==> config.mk <==
export PLATFORM = ihp-sg13g2
export DESIGN_NAME = traffic_intersection_ctrl
export DESIGN_NICKNAME = d
export VERILOG_FILES = /design/src/rtl/traffic_intersection_ctrl.sv
export SDC_FILE = /design/constraint.sdc
export NUM_CORES = 1
export LEC_CHECK = 0
export BUFFER_PORTS_ARGS = -buffer_cell sg13g2_buf_2
export CORE_AREA = 17 17 80 83
export CTS_BUF_LIST = sg13g2_buf_4
export DETAILED_ROUTE_END_ITERATION = 8
export DIE_AREA = 0 0 97 100
export GPL_TIMING_DRIVEN = 0
export PLACE_DENSITY_LB_ADDON = 0.08
export SYNTH_ARGS = -nofsm -noshare
export SYNTH_HDL_FRONTEND = slang
export SYNTH_SLANG_ARGS = --single-unit
==> constraint.sdc <==
create_clock -name clk -period 2.03 [get_ports clk]
set_clock_uncertainty 0.15 [all_clocks]
set_input_delay 0.203 -clock clk [delete_from_list [all_inputs] [get_ports clk]]
set_output_delay 0.203 -clock clk [all_outputs]
set_load 0.03 [all_outputs]
==> src/rtl/traffic_intersection_ctrl.sv <==
// rtl/traffic_intersection_ctrl.sv - two-road intersection controller with all-red clearance and demand-driven side road
// Optional pedestrian walk phase is built when TL_PED_EN is defined.
module traffic_intersection_ctrl #(
    parameter int CNT_W       = 8,
    parameter int STARTUP_CYC = 32,
    parameter int A_GREEN_CYC = 20,
    parameter int B_GREEN_CYC = 12,
    parameter int YELLOW_CYC  = 7,
    parameter int ALLRED_CYC  = 2,
    parameter int WALK_CYC    = 8
) (
    input  logic       clk,
    input  logic       reset_n,
    input  logic       enable,
    input  logic       b_sense,
    input  logic       ped_req,
    output logic       a_red,
    output logic       a_yellow,
    output logic       a_green,
    output logic       b_red,
    output logic       b_yellow,
    output logic       b_green,
    output logic       ped_walk,
    output logic       ped_pending,
    output logic [2:0] phase
);

    localparam logic [2:0] S_STARTUP   = 3'd0;
    localparam logic [2:0] S_A_GREEN   = 3'd1;
    localparam logic [2:0] S_A_YELLOW  = 3'd2;
    localparam logic [2:0] S_ALLRED_AB = 3'd3;
    localparam logic [2:0] S_B_GREEN   = 3'd4;
    localparam logic [2:0] S_B_YELLOW  = 3'd5;
    localparam logic [2:0] S_ALLRED_BA = 3'd6;

    logic [2:0]       state_q, state_d;
    logic [CNT_W-1:0] cnt_q, cnt_d;
    logic             b_req_q, b_req_d;
    logic             ped_pending_q, ped_pending_d;
    logic             walk_q, walk_d;

    logic [CNT_W-1:0] dur_m1;
    logic [CNT_W-1:0] walk_m1;
    logic             done;
    logic             enter_b;

    assign walk_m1 = CNT_W'(WALK_CYC - 1);

    always_comb begin
        dur_m1 = '0;
        case (state_q)
            S_STARTUP:   dur_m1 = CNT_W'(STARTUP_CYC - 1);
            S_A_GREEN:   dur_m1 = CNT_W'(A_GREEN_CYC - 1);
            S_A_YELLOW:  dur_m1 = CNT_W'(YELLOW_CYC - 1);
            S_ALLRED_AB: dur_m1 = CNT_W'(ALLRED_CYC - 1);
            S_B_GREEN:   dur_m1 = CNT_W'(B_GREEN_CYC - 1);
            S_B_YELLOW:  dur_m1 = CNT_W'(YELLOW_CYC - 1);
            S_ALLRED_BA: dur_m1 = CNT_W'(ALLRED_CYC - 1);
            default:     dur_m1 = '0;
        endcase
    end

    assign done    = (cnt_q == dur_m1);
    assign enter_b = enable && (state_q == S_ALLRED_AB) && done;

    always_ff @(posedge clk or negedge reset_n) begin
        if (!reset_n) begin
            state_q       <= S_STARTUP;
            cnt_q         <= '0;
            b_req_q       <= 1'b0;
            ped_pending_q <= 1'b0;
            walk_q        <= 1'b0;
        end else begin
            state_q       <= state_d;
            cnt_q         <= cnt_d;
            b_req_q       <= b_req_d;
            ped_pending_q <= ped_pending_d;
            walk_q        <= walk_d;
        end
    end

    always_comb begin
        state_d = state_q;
        cnt_d   = cnt_q;
        if (enable) begin
            cnt_d = done ? '0 : cnt_q + 1'b1;
            case (state_q)
                S_STARTUP:   if (done) state_d = S_A_GREEN;
                // Without demand the dwell simply restarts: main road rests in green.
                S_A_GREEN:   if (done && (b_req_q || ped_pending_q)) state_d = S_A_YELLOW;
                S_A_YELLOW:  if (done) state_d = S_ALLRED_AB;
                S_ALLRED_AB: if (done) state_d = S_B_GREEN;
                S_B_GREEN:   if (done) state_d = S_B_YELLOW;
                S_B_YELLOW:  if (done) state_d = S_ALLRED_BA;
                S_ALLRED_BA: if (done) state_d = S_A_GREEN;
                default: begin
                    state_d = S_STARTUP;
                    cnt_d   = '0;
                end
            endcase
        end
    end

    // Requests latch even while paused; entering B_GREEN serves them and wins over a new set.
    always_comb begin
        b_req_d = enter_b ? 1'b0 : (b_req_q | b_sense);
`ifdef TL_PED_EN
        ped_pending_d = enter_b ? 1'b0 : (ped_pending_q | ped_req);
        walk_d        = walk_q;
        if (enable) begin
            if (enter_b) begin
                walk_d = ped_pending_q;
            end else if ((state_q == S_B_GREEN) && ((cnt_q == walk_m1) || done)) begin
                walk_d = 1'b0;
            end
        end
`else
        ped_pending_d = 1'b0;
        walk_d        = 1'b0;
`endif
    end

`ifndef TL_PED_EN
    logic unused_ped;
    assign unused_ped = ped_req ^ (^walk_m1);
`endif

    always_comb begin
        phase       = state_q;
        a_green     = (state_q == S_A_GREEN);
        a_yellow    = (state_q == S_A_YELLOW);
        a_red       = !(a_green || a_yellow);
        b_green     = (state_q == S_B_GREEN);
        b_yellow    = (state_q == S_B_YELLOW);
        b_red       = !(b_green || b_yellow);
        ped_walk    = walk_q;
        ped_pending = ped_pending_q;
    end

endmodule

# Word-level counts from Yosys, hierarchy flattened
# Index checks and enable logic that the tools add are counted.
[classes]
eq_ne = 13
mux = 11
add_sub_neg = 1
bitwise_logic = 1
reduce_logical = 13
[ops]
columns = ["operator", "count"]
rows = [
  ["5-bit one-hot mux with 5 select lines", 1],
  ["3-bit 2-to-1 mux", 6],
  ["3-bit one-hot mux with 6 select lines", 1],
  ["8-bit 2-to-1 mux", 2],
  ["2-bit by 1-bit inequality test with 1-bit output, second input constant", 5],
  ["3-bit == test, second input constant", 3],
  ["8-bit by 1-bit adder with 8-bit output, second input constant", 1],
  ["8-bit == test", 1],
  ["7-bit AND reduction", 1],
  ["7-bit OR reduction", 1],
  ["3-bit by 2-bit == test with 1-bit output, second input constant", 2],
  ["2-bit OR reduction", 3],
  ["3-bit by 1-bit == test with 1-bit output, second input constant", 1],
  ["1-bit logical AND", 3],
  ["3-bit logical NOT", 1],
  ["1-bit logical NOT", 2],
  ["1-bit logical OR", 2],
  ["2-bit inequality test, second input constant", 1],
  ["1-bit 2-to-1 mux", 1],
  ["1-bit bitwise OR", 1],
]
[word_totals]
output_inout_bits = 11
reg_bits = 12
input_bits = 5
word_cells = 42

# Logic depth before layout (Yosys ltp)
# Gate-level depths: netlist of run 1.
[depth]
word_depth = 7
mapped_depth = 8
depth_no_buf = 6

# Worst setup path before layout of run 1
# OpenSTA, ideal clock, no wires.
[synth_path]
path_type = "register to register"
startpoint = "reg state_q[2], in the netlist phase[2]"
endpoint = "reg state_q[1], in the netlist phase[1]"
path_stages_with_launch = 9
t_arrival_ns = 1.244
path_slack_ns = 0.504
synth_period_minus_slack_ns = 1.526
n_path_buf = 2
required_time_ns = 1.749
cell_sequence = "dfrbpq_1 > buf_8 > nand2b_1 > nor2_1 > a21oi_1 > or4_1 > buf_4 > nand3_1 > nand4_1"
[synth_via]
elab_chain_cells = 7
elab_cells_between_ends = 21
classes_between = "eq/ne (13); mux (2); reduce/logical (6)"
[synth_lines]
columns = ["item", "line_no", "rtl"]
rows = [
  ["from (decl)", "36", "logic [2:0] state_q, state_d;"],
  ["from (signal assigned)", "74", "state_q <= state_d;"],
  ["3-bit by 2-bit == test with 1-bit output or 3-bit == test (tied branches)", "51, 87", ""],
  ["2-bit OR reduction (no line)", "n/a", ""],
  ["5-bit one-hot mux with 5 select lines", "51", "case (state_q)"],
  ["8-bit == test", "63", "assign done = (cnt_q == dur_m1);"],
  ["1-bit logical AND", "90", "S_A_GREEN: if (done && (b_req_q || ped_pending_q)) state_d = S_A_YELLOW;"],
  ["2-bit by 1-bit inequality test with 1-bit output (no line)", "n/a", ""],
  ["7-bit AND reduction (no line)", "n/a", ""],
]
# Parallel ways exist; a longest one is shown, timed or not.
# A chain may end at the register's enable or synchronous reset.

# Worst setup path in the final report of run 1
# Same ends and word-level chain as after synthesis.

==> results.tsv, run 1 <==
metric	value	unit
number of synthesized register bits	12	
worst slew pin tran	263	ps
remaining antenna violation count after routing	0	
P&R area growth vs syn	14.3	%
WP buf/inv	4	
setup tns final	0	ps
CTS Hold Buffers Added	0	
fin. max-slew vios	0	
max-fanout violation count	0	
crit start category	register	
Skew-Pair Late Insertion Delay	170	ps
CP endpoint kind	register	
DP Worst Slack	243	ps
Static Leak	0.127	uW
Slew HR	89.5	%
kind of critical path	register to register	
setup violators final	0	
RR Startpoint	phase[2]	
Post-Syn Area	0.00162	mm^2
WL per Instance	22.4	um
Pwr Density	385	mW/mm^2
Max Clock Freq	561	MHz
Critical Path AT	1680	ps
IO Pins	16	
clock-pin transition on the worst setup and hold timing paths	50	ps
Root Buffer	buf_4	
# Taps	0	
synth warn	1	
run status	finished, final reports clean	
Final Core Density	49.1	%
Cell Count, Final, Fillers Out	146	
RSZ-0062 raised after global routing	no	
Setup WS post-layout	247	ps
Sink Count	12	
cts bufs inserted	3	
cell family with most CP delay	simple AND/OR/NAND/NOR gates	
Initial Util	43.0	%
# rows	16	
Tcrit/Tclk final	87.8	%
Die X	97	um
largest net degree at the start of global routing	9	
initial antenna violation count	0	
cell count after placement	143	
Chip Height	100	um
data required time of the worst path	1930	ps
CTS tree	built	
DR vias	915	
# fillers	243	
Hold Vio Cnt, Final	0	
MaxCap Viol Count	0	
most used cell, CP	buf_1	
vias in the first global route	950	
GRT overflow	0	
number of port buffers	12	
Reg2Reg Capture Point	phase[1]	
DRC viols	0	
share of layout cells above drive strength 1	13.7	%
hold-critical path depth	3	
crit path cell chain	buf_8 -> buf_1 -> nand3b_1 -> o21ai_1 -> a221oi_1 -> or4_1 -> buf_4 -> buf_1 -> nand3_1 -> nand4_1	
r2r worst-path depth	10	
post-synthesis sequential area ratio	36.2	%
CTS HTree Levels	1	
R2R Setup Slk	250	ps
Post-Syn Area per Cell	13.5	um^2
CORE AREA	0.00377	mm^2
WHS Endpoint	b_req_q	
CP max stage delay	270	ps
number of vias per cell	6.27	
Syn Inst Count	120	
# diodes	0	
hpwl dp	2520	um
WL final	3270	um
Final #Nets	153	
post-CTS setup buffers	0	
full die area	0.00970	mm^2
cts repair resizes	0	
crit-path max FO	8	
clock period minus worst slack	1780	ps
Yosys cell types	27	
Hold WS	55.0	ps
min-delay worst type	input pin to register	
slowest stage cell, crit path	or4_1	
hold wc startpoint	b_sense	
gr usage total	5.23	%
first-pass iteration count of the detailed router	4	
VDD IR-drop max	5910	uV
drt first-iter violations	61	
first-pass GRT wire length	5560	um
buffer depth of the longest clock path	2	
RePlAce Congestion	0.470	
[synth_stat cells, drive strengths merged]
| cell type | number | share of area, % |
|---|---|---|
| dfrbpq | 12 | 36 |
| a22oi | 1 | 0.67 |
| or4 | 3 | 2.7 |
| o21ai | 13 | 7.3 |
| nor3 | 4 | 2.2 |
| nand3 | 10 | 5.6 |
| tielo | 1 | 0.45 |
| a221oi | 1 | 0.89 |
| nor2 | 16 | 7.2 |
| and4 | 2 | 1.8 |
| inv | 7 | 2.3 |
| nor4 | 1 | 0.67 |
| a21oi | 4 | 2.2 |
| nand2 | 12 | 5.4 |
| xnor2 | 2 | 1.8 |
| nor2b | 2 | 1.1 |
| nand4 | 6 | 4.0 |
| nand2b | 2 | 1.1 |
| or2 | 1 | 0.56 |
| buf | 10 | 8.1 |
| mux2 | 1 | 1.1 |
| and2 | 2 | 1.1 |
| a21o | 2 | 1.6 |
| nand3b | 5 | 3.9 |
[report_power, final]
| part | switching, uW | total, uW | internal, uW |
|---|---|---|---|
| sequential | 53.7 | 448 | 394 |
| clock | 52.3 | 107 | 54.5 |
| combinational | 83.7 | 159 | 75.3 |
| total | 190 | 714 | 524 |
[worst max path at each step]
| stage | from | to | slack, ps | cells after the start |
|---|---|---|---|---|
| 2_1_floorplan | phase[2] | phase[1] | 500 | 8 |
| 3_3_place_gp | phase[2] | phase[1] | 590 | 8 |
| 3_5_place_dp | phase[2] | phase[1] | 240 | 10 |
| 4_1_cts | phase[2] | phase[1] | 240 | 10 |
| 5_1_grt | phase[0] | cnt_q[0] | 80 | 10 |
| 6_report | phase[2] | phase[1] | 250 | 10 |
[logic make-up after synthesis]
group / after synthesis / synth area share [%]
multiplexers: 1 / 1.12
other: 1 / 0.447
AO/OA/AOI/OAI: 21 / 12.6
XOR/XNOR: 2 / 1.79
flip-flops: 12 / 36.2
buffers and inverters: 17 / 10.4
AND/OR/NAND/NOR: 66 / 37.4
[through the flow]
stage,total power (uW),area (um^2)
global route,758,1850
global placement,598,1740
CTS,715,1850
finish,714,1850
detailed placement,607,1810
floorplan,562,1630
[layout make-up]
type | instances | area (um^2) | share of cell area, %
multi-input cells | 90 | 858 | 46.3
flip-flops and latches | 12 | 588 | 31.7
repair buffers | 22 | 181 | 9.78
plain buffers | 10 | 131 | 7.05
clock buffers | 3 | 43.5 | 2.35
inverters | 7 | 38.1 | 2.05
tie cells | 2 | 14.5 | 0.783
[sequential cells by signal, indices dropped and copies added, names as in the netlist]
signal   cells
b_req_q      1
cnt_q        8
phase        3
[worst reg2reg max path, delay by kind of cell, from the launching register on]
family / cells / stage delay, ps
DFF: 1 / 260
and+or+nand+nor: 4 / 560
buffers and inverters: 4 / 510
AOI/OAI and AO/OA: 2 / 170
[per-layer routing]
metal	track usage, %	vias to the layer above	routed length [um]
Metal5	0	-	0
Metal4	0	0	71
Metal3	8.43	12	1560
Metal2	13.2	428	1640
Metal1	-	475	-
[layout by cell type, fill, tap and decap left out, drive strengths merged]
cell | netlist | final
nand2 | 12 | 12
nor2 | 16 | 16
nor4 | 1 | 1
o21ai | 13 | 13
and2 | 2 | 2
nand2b | 2 | 2
and4 | 2 | 2
inv | 7 | 7
xnor2 | 2 | 2
or2 | 1 | 1
nor2b | 2 | 2
a22oi | 1 | 1
a21o | 2 | 2
nand3 | 10 | 10
nand3b | 5 | 5
dfrbpq | 12 | 12
a21oi | 4 | 4
nor3 | 4 | 4
nand4 | 6 | 6
mux2 | 1 | 1
tielo | 1 | 2
or4 | 3 | 3
a221oi | 1 | 1
buf | 10 | 35
Power figures use the tool's default switching activity.
==> inputs of run 2 (changes only) <==
ABC_AREA = 1   (was not set)
==> results.tsv, run 2 <==
metric	value	unit	change
crit path cell chain	buf_8 -> buf_1 -> nor2_2 -> nor2b_1 -> nor2b_1 -> nor2_2 -> nand2_2 -> nor2b_2 -> nand2_2 -> nand2_2 -> buf_1 -> nand2_2 -> nand2_1 -> nand2_1		was buf_8 -> buf_1 -> nand3b_1 -> o21ai_1 -> a221oi_1 -> or4_1 -> buf_4 -> buf_1 -> nand3_1 -> nand4_1
crit-path max FO	8		unchanged
WP buf/inv	3		was 4
RSZ-0062 raised after global routing	no		unchanged
Slew HR	89.8	%	was 89.5%
GRT overflow	0		unchanged
post-synthesis sequential area ratio	41.2	%	was 36.2%
most common cell in the synthesized netlist	nand2_1		was nor2_1
largest net degree at the start of global routing	9		unchanged
Pwr Density	469	mW/mm^2	was 385 mW/mm^2
Post-Syn Area	0.00143	mm^2	was 0.00162 mm^2
crit start category	register		unchanged
Die X	97	um	unchanged
simple-gate share of the synthesized area	37.2	%	was 37.4%
CTS tree	built		unchanged
proportion of synthesized area in mux cells	0	%	was 1.12%
remaining antenna violation count after routing	0		unchanged
full die area	0.00970	mm^2	unchanged
Critical Path AT	1550	ps	was 1680 ps
DRC viols	0		unchanged
CTS Hold Buffers Added	0		unchanged
ys flop type	dfrbpq_1		unchanged
fin. max-slew vios	0		unchanged
wire length on Metal3	1200	um	was 1560 um
Yosys cell types	21		was 27
initial antenna violation count	0		unchanged
Metal2 Routed Length	1310	um	was 1640 um
CORE AREA	0.00377	mm^2	unchanged
slowest stage cell, crit path	dfrbpq_1		was or4_1
worst slew pin tran	257	ps	was 263 ps
clock-pin transition on the worst setup and hold timing paths	50	ps	about the same
top layer in use	Metal4		unchanged
CTS HTree Levels	1		unchanged
Skew-Pair Late Insertion Delay	170	ps	about the same
number of synthesized register bits	12		unchanged
most frequent cells in the layout	nand2_1 (17), inv_1 (15), nor2_1 (15), dfrbpq_1 (12), buf_2 (12)		was nor2_1 (16), buf_1 (15), buf_2 (13), o21ai_1 (13)
setup tns final	0	ps	unchanged
Initial Util	37.8	%	was 43.0%
cts bufs inserted	3		unchanged
max FFs per register	8		unchanged
DR vias	724		was 915
buffer depth of the longest clock path	2		unchanged
VDD IR-drop max	3250	uV	was 5910 uV
Tcrit/Tclk final	80.6	%	was 87.8%
run status	finished, final reports clean		unchanged
Hold Vio Cnt, Final	0		unchanged
min-delay worst type	input pin to register		unchanged
WL final	2590	um	was 3270 um
CP max stage delay	200	ps	was 270 ps
setup violators final	0		unchanged
RePlAce Congestion	0.468		was 0.470
Static Leak	0.141	uW	was 0.127 uW
synth warn	1		unchanged
# rows	16		unchanged
first-pass iteration count of the detailed router	4		unchanged
CP endpoint kind	register		unchanged
cell family with most CP delay	simple AND/OR/NAND/NOR gates		unchanged
max-fanout violation count	0		unchanged
WL per Instance	19.5	um	was 22.4 um
footprint of the multi-input gates	704	um^2	was 858 um^2
Syn Inst Count	111		was 120
vias in the first global route	771		was 950
Compound-Gate Fraction of Synth Area	9.16	%	was 12.6%
gr usage total	4.27	%	was 5.23%
Root Buffer	buf_4		unchanged
clock period minus worst slack	1640	ps	was 1780 ps
register area	588	um^2	unchanged
R2R Setup Slk	390	ps	was 250 ps
MaxCap Viol Count	0		unchanged
kind of critical path	register to register		unchanged
# Taps	0		unchanged
share of the synthesized area in the top cell type	41.2	%	was 36.2%
number of port buffers	12		unchanged
post-CTS setup buffers	0		unchanged
cts repair resizes	0		unchanged
data required time of the worst path	1940	ps	was 1930 ps
main combinational cell family by area after synthesis	simple AND/OR/NAND/NOR gates		unchanged
Max Clock Freq	611	MHz	was 561 MHz
commonest non-fill, non-tap cell in the layout	nand2_1		was nor2_1
drt first-iter violations	31		was 61
Final #Nets	140		was 153
most used cell, CP	nand2_2		was buf_1
share of layout cells above drive strength 1	19.5	%	was 13.7%
# diodes	0		unchanged
Synth area leaders	dfrbpq_1 (41%), nand2_1 (8.7%), nor2_1 (7.6%), a21oi_1 (7.0%), inv_1 (5.7%)		was dfrbpq_1 (36%), o21ai_1 (7.3%), nor2_1 (7.2%), nand3_1 (5.6%), nand2_1 (5.4%)
XOR/XNOR Fraction of Synth Area	3.05	%	was 1.79%
# fillers	237		was 243
IO Pins	16		unchanged
Chip Height	100	um	unchanged
Post-Syn Area per Cell	12.8	um^2	was 13.5 um^2
Metal4 wire length	74	um	was 71 um
list of most frequent post-synthesis cells	nand2_1 (17), inv_1 (15), nor2_1 (15)		was nor2_1 (16), o21ai_1 (13), dfrbpq_1 (12), nand2_1 (12), nand3_1 (10)
Yosys top cell by area	dfrbpq_1		unchanged
P&R area growth vs syn	14.2	%	was 14.3%
Hold WS	50.4	ps	was 55.0 ps
number of vias per cell	5.44		was 6.27
Sink Count	12		unchanged
first-pass GRT wire length	4370	um	was 5560 um
hpwl dp	2080	um	was 2520 um
Most flops, register	cnt_q		unchanged
[run 2: changes by cell type after synthesis, moves of 5 or more]
cell     delta
o21ai_1    -11
inv_1       +8
a21oi_1     +7
nand2_2     +6
nand2_1     +5
nand4_1     -5
[run 2: cells by family (layout without fill, tap and decap cells)]
| logic type | count (synthesis) | in the layout |
|---|---|---|
| AOI/OAI and AO/OA | 14 | 14 |
| DFF | 12 | 12 |
| buffers and inverters | 19 | 40 |
| and+or+nand+nor | 62 | 62 |
| other | 1 | 2 |
| xor gates and xnor gates | 3 | 3 |
[run 2: worst register-to-register path: stages, from the launching register on]
cell	delay [ps]
dfrbpq_1	200
buf_8	80
buf_1	160
nor2_2	120
nor2b_1	90
nor2b_1	60
nor2_2	50
nand2_2	50
nor2b_2	60
nand2_2	80
nand2_2	50
buf_1	180
nand2_2	100
nand2_1	50
nand2_1	50
[run 2: layout make-up]
class | count | area share (%)
Timing Repair Buffer | 18 | 9.35
Buffer | 4 | 2.78
Multi-Input combinational cell | 79 | 43.2
Inverter | 15 | 5.01
Tie cell | 2 | 0.891
Sequential cell | 12 | 36.1
Clock buffer | 3 | 2.67
[run 2: report_power, final]
| part | switching (uW) | internal, uW |
|---|---|---|
| sequential | 32.1 | 414 |
| combinational | 119 | 93.0 |
| clock | 51.1 | 54.4 |
| total | 202 | 562 |
[run 2: worst paths after layout]
kind                       depth (start not counted)  endpoint     start
min in group asynchronous                          2  cnt_q[7]   reset_n
min                                                3   b_req_q   b_sense
max                                               14  phase[1]  phase[0]
max in group asynchronous                          2   b_req_q   reset_n
min reg2reg                                        2   b_req_q   b_req_q
max reg2reg                                       14  phase[1]  phase[0]
[run 2: metal layers]
| metal | GRT usage, % | vias up |
|---|---|---|
| Metal1 | - | 400 |
| Metal2 | 11.2 | 312 |
| Metal3 | 6.57 | 12 |
| Metal4 | 0 | 0 |
| Metal5 | 0 | - |
[run 2: stage by stage]
| stage | std cells | power [uW] | cell area, um^2 | setup slack [ps] | utilization [%] |
|---|---|---|---|---|---|
| floorplan | 112 | 612 | 1430 | 586 | - |
| global placement | 124 | 658 | 1540 | 646 | 40.9 |
| detailed placement | 130 | 664 | 1590 | 383 | 42.0 |
| CTS | 133 | 769 | 1630 | 358 | 43.2 |
| global route | 133 | 816 | 1630 | 217 | 43.2 |
| finish | 133 | 764 | 1630 | 394 | 43.2 |
==> inputs of run 3 (changes only) <==
clock period = 1.38 ns   (was 2.03 ns; I/O delays follow)
==> results.tsv, run 3 (same netlist as run 2, synthesis figures left out) <==
metric	value	unit	change
run status	finished, final reports clean		unchanged
MaxCap Viol Count	0		unchanged
Chip Height	100	um	unchanged
clock-pin transition on the worst setup and hold timing paths	40	ps	was 50 ps
Reg2Reg Capture Point	cnt_q[3]		was phase[1]
Initial Util	37.8	%	unchanged
Max Clock Freq	762	MHz	
P&R area growth vs syn	30.3	%	was 14.2%
Sink Count	12		unchanged
max FFs per register	8		unchanged
RR Startpoint	phase[0]		unchanged
post-route cell area	0.00186	mm^2	was 0.00163 mm^2
setup tns final	0	ps	unchanged
vias in the first global route	761		was 771
# Taps	0		unchanged
full die area	0.00970	mm^2	unchanged
first-pass iteration count of the detailed router	4		unchanged
Slew HR	89.6	%	was 89.8%
Hold Vio Cnt, Final	0		unchanged
CP endpoint kind	output port		was register
crit start category	register		unchanged
Skew-Pair Late Insertion Delay	170	ps	about the same
Final #Nets	152		was 140
IO Pins	16		unchanged
Tcrit/Tclk final	95.1	%	
remaining antenna violation count after routing	0		unchanged
initial antenna violation count	0		unchanged
Most flops, register	cnt_q		unchanged
origin of the worst setup path	phase[0]		unchanged
footprint of the multi-input gates	762	um^2	was 704 um^2
CTS HTree Levels	1		unchanged
Root Buffer	buf_4		unchanged
CORE AREA	0.00377	mm^2	unchanged
buffer depth of the longest clock path	2		unchanged
share of layout cells above drive strength 1	32.4	%	was 19.5%
cts bufs inserted	3		unchanged
GRT overflow	0		unchanged
setup violators final	0		unchanged
Pwr Density	636	mW/mm^2	was 469 mW/mm^2
CTS tree	built		unchanged
Worst Setup EP	a_red		was phase[1]
WL per Instance	19.9	um	was 19.5 um
commonest non-fill, non-tap cell in the layout	buf_1		was nand2_1
worst slew pin tran	260	ps	was 257 ps
# diodes	0		unchanged
Cell Count, Final, Fillers Out	145		was 133
# rows	16		unchanged
number of vias per cell	5.22		was 5.44
first-pass GRT wire length	4450	um	was 4370 um
Static Leak	0.129	uW	was 0.141 uW
max-fanout violation count	0		unchanged
register area	593	um^2	was 588 um^2
cell count after placement	130		unchanged
Final Core Density	49.2	%	was 43.2%
WL final	2890	um	was 2590 um
Critical Path AT	1020	ps	was 1550 ps
drt first-iter violations	47		was 31
RePlAce Congestion	0.468		about the same
gr usage total	4.40	%	was 4.27%
clock period minus worst slack	1310	ps	
Die X	97	um	unchanged
RSZ-0062 raised after global routing	yes		was no
data required time of the worst path	1090	ps	was 1940 ps
crit-path max FO	8		unchanged
hpwl dp	2110	um	was 2080 um
Cell Area, Placed	0.00159	mm^2	about the same
number of port buffers	12		unchanged
Setup WS post-layout	67.6	ps	was 394 ps
DP Worst Slack	-245	ps	was 383 ps
kind of critical path	register to output port		was register to register
DR vias	757		was 724
r2r worst-path depth	11		was 14
min-delay worst type	input pin to register		unchanged
R2R Setup Slk	70	ps	was 390 ps
most frequent cells in the layout	buf_1 (17), inv_1 (13), nor2_1 (13), nand2_2 (12), buf_2 (12)		was nand2_1 (17), inv_1 (15), nor2_1 (15), dfrbpq_1 (12), buf_2 (12)
fin. max-slew vios	0		unchanged
VDD IR-drop max	5360	uV	was 3250 uV
largest net degree at the start of global routing	9		unchanged
DRC viols	0		unchanged
# fillers	242		was 237
hold wc startpoint	enable		was b_sense
-- run 3: cell count changes in the layout (fill, tap and decap cells not counted), sizes merged --
| cell | delta |
|---|---|
| dlygate4sd3 | +1 |
| buf | +11 |
-- run 3: worst min-delay path by stage --
| stage | end | slack [ps] | cells after the start |
|---|---|---|---|
| 2_1_floorplan | b_req_q | 90 | 0 |
| 3_3_place_gp | b_req_q | 140 | 2 |
| 3_5_place_dp | cnt_q[7] | 150 | 2 |
| 4_1_cts | cnt_q[3] | 60 | 3 |
| 5_1_grt | cnt_q[3] | 70 | 3 |
| 6_report | cnt_q[3] | 60 | 3 |
-- run 3: stage by stage --
step	total power [uW]	hold slack, ps
floorplan	901	85.0
global placement	968	141
detailed placement	979	147
CTS	1150	57.1
global route	1250	65.6
finish	1180	62.3
-- run 3: layout make-up --
| type | instances | area share [%] |
|---|---|---|
| plain buffers | 3 | 1.17 |
| clock buffers | 3 | 2.34 |
| inverters | 15 | 4.79 |
| multi-input cells | 79 | 41.0 |
| flip-flops and latches | 12 | 31.9 |
| tie cells | 2 | 0.781 |
| repair buffers | 31 | 18.0 |
-- run 3: routing by layer --
metal / up-vias / GRT usage, % / routed length (um)
Metal3: 14 / 6.87 / 1230
Metal1: 423 / - / -
Metal2: 320 / 11.4 / 1580
Metal5: - / 0 / 0
Metal4: 0 / 0 / 80
-- run 3: repair_timing --
action,4_1_cts,5_1_grt
pin swaps,1,5
gates resized for setup,9,19
hold buffers,1,0
gates cloned,0,0
setup buffers,1,11
hold endpoints to repair,1,0
endpoints found under the setup margin,8,11
-- run 3: where the power goes --
part / switching, uW / internal, uW
sequential: 50.7 / 611
combinational: 196 / 165
clock: 77.8 / 80.2
total: 325 / 857
-- run 3: critical path: stages (launching register included) --
cell and delay (ps):
dfrbpq_2 210, buf_16 90, nor2_2 130, nand2_2 90
buf_1 80, buf_1 80, inv_2 40, nor2_1 30
buf_2 110
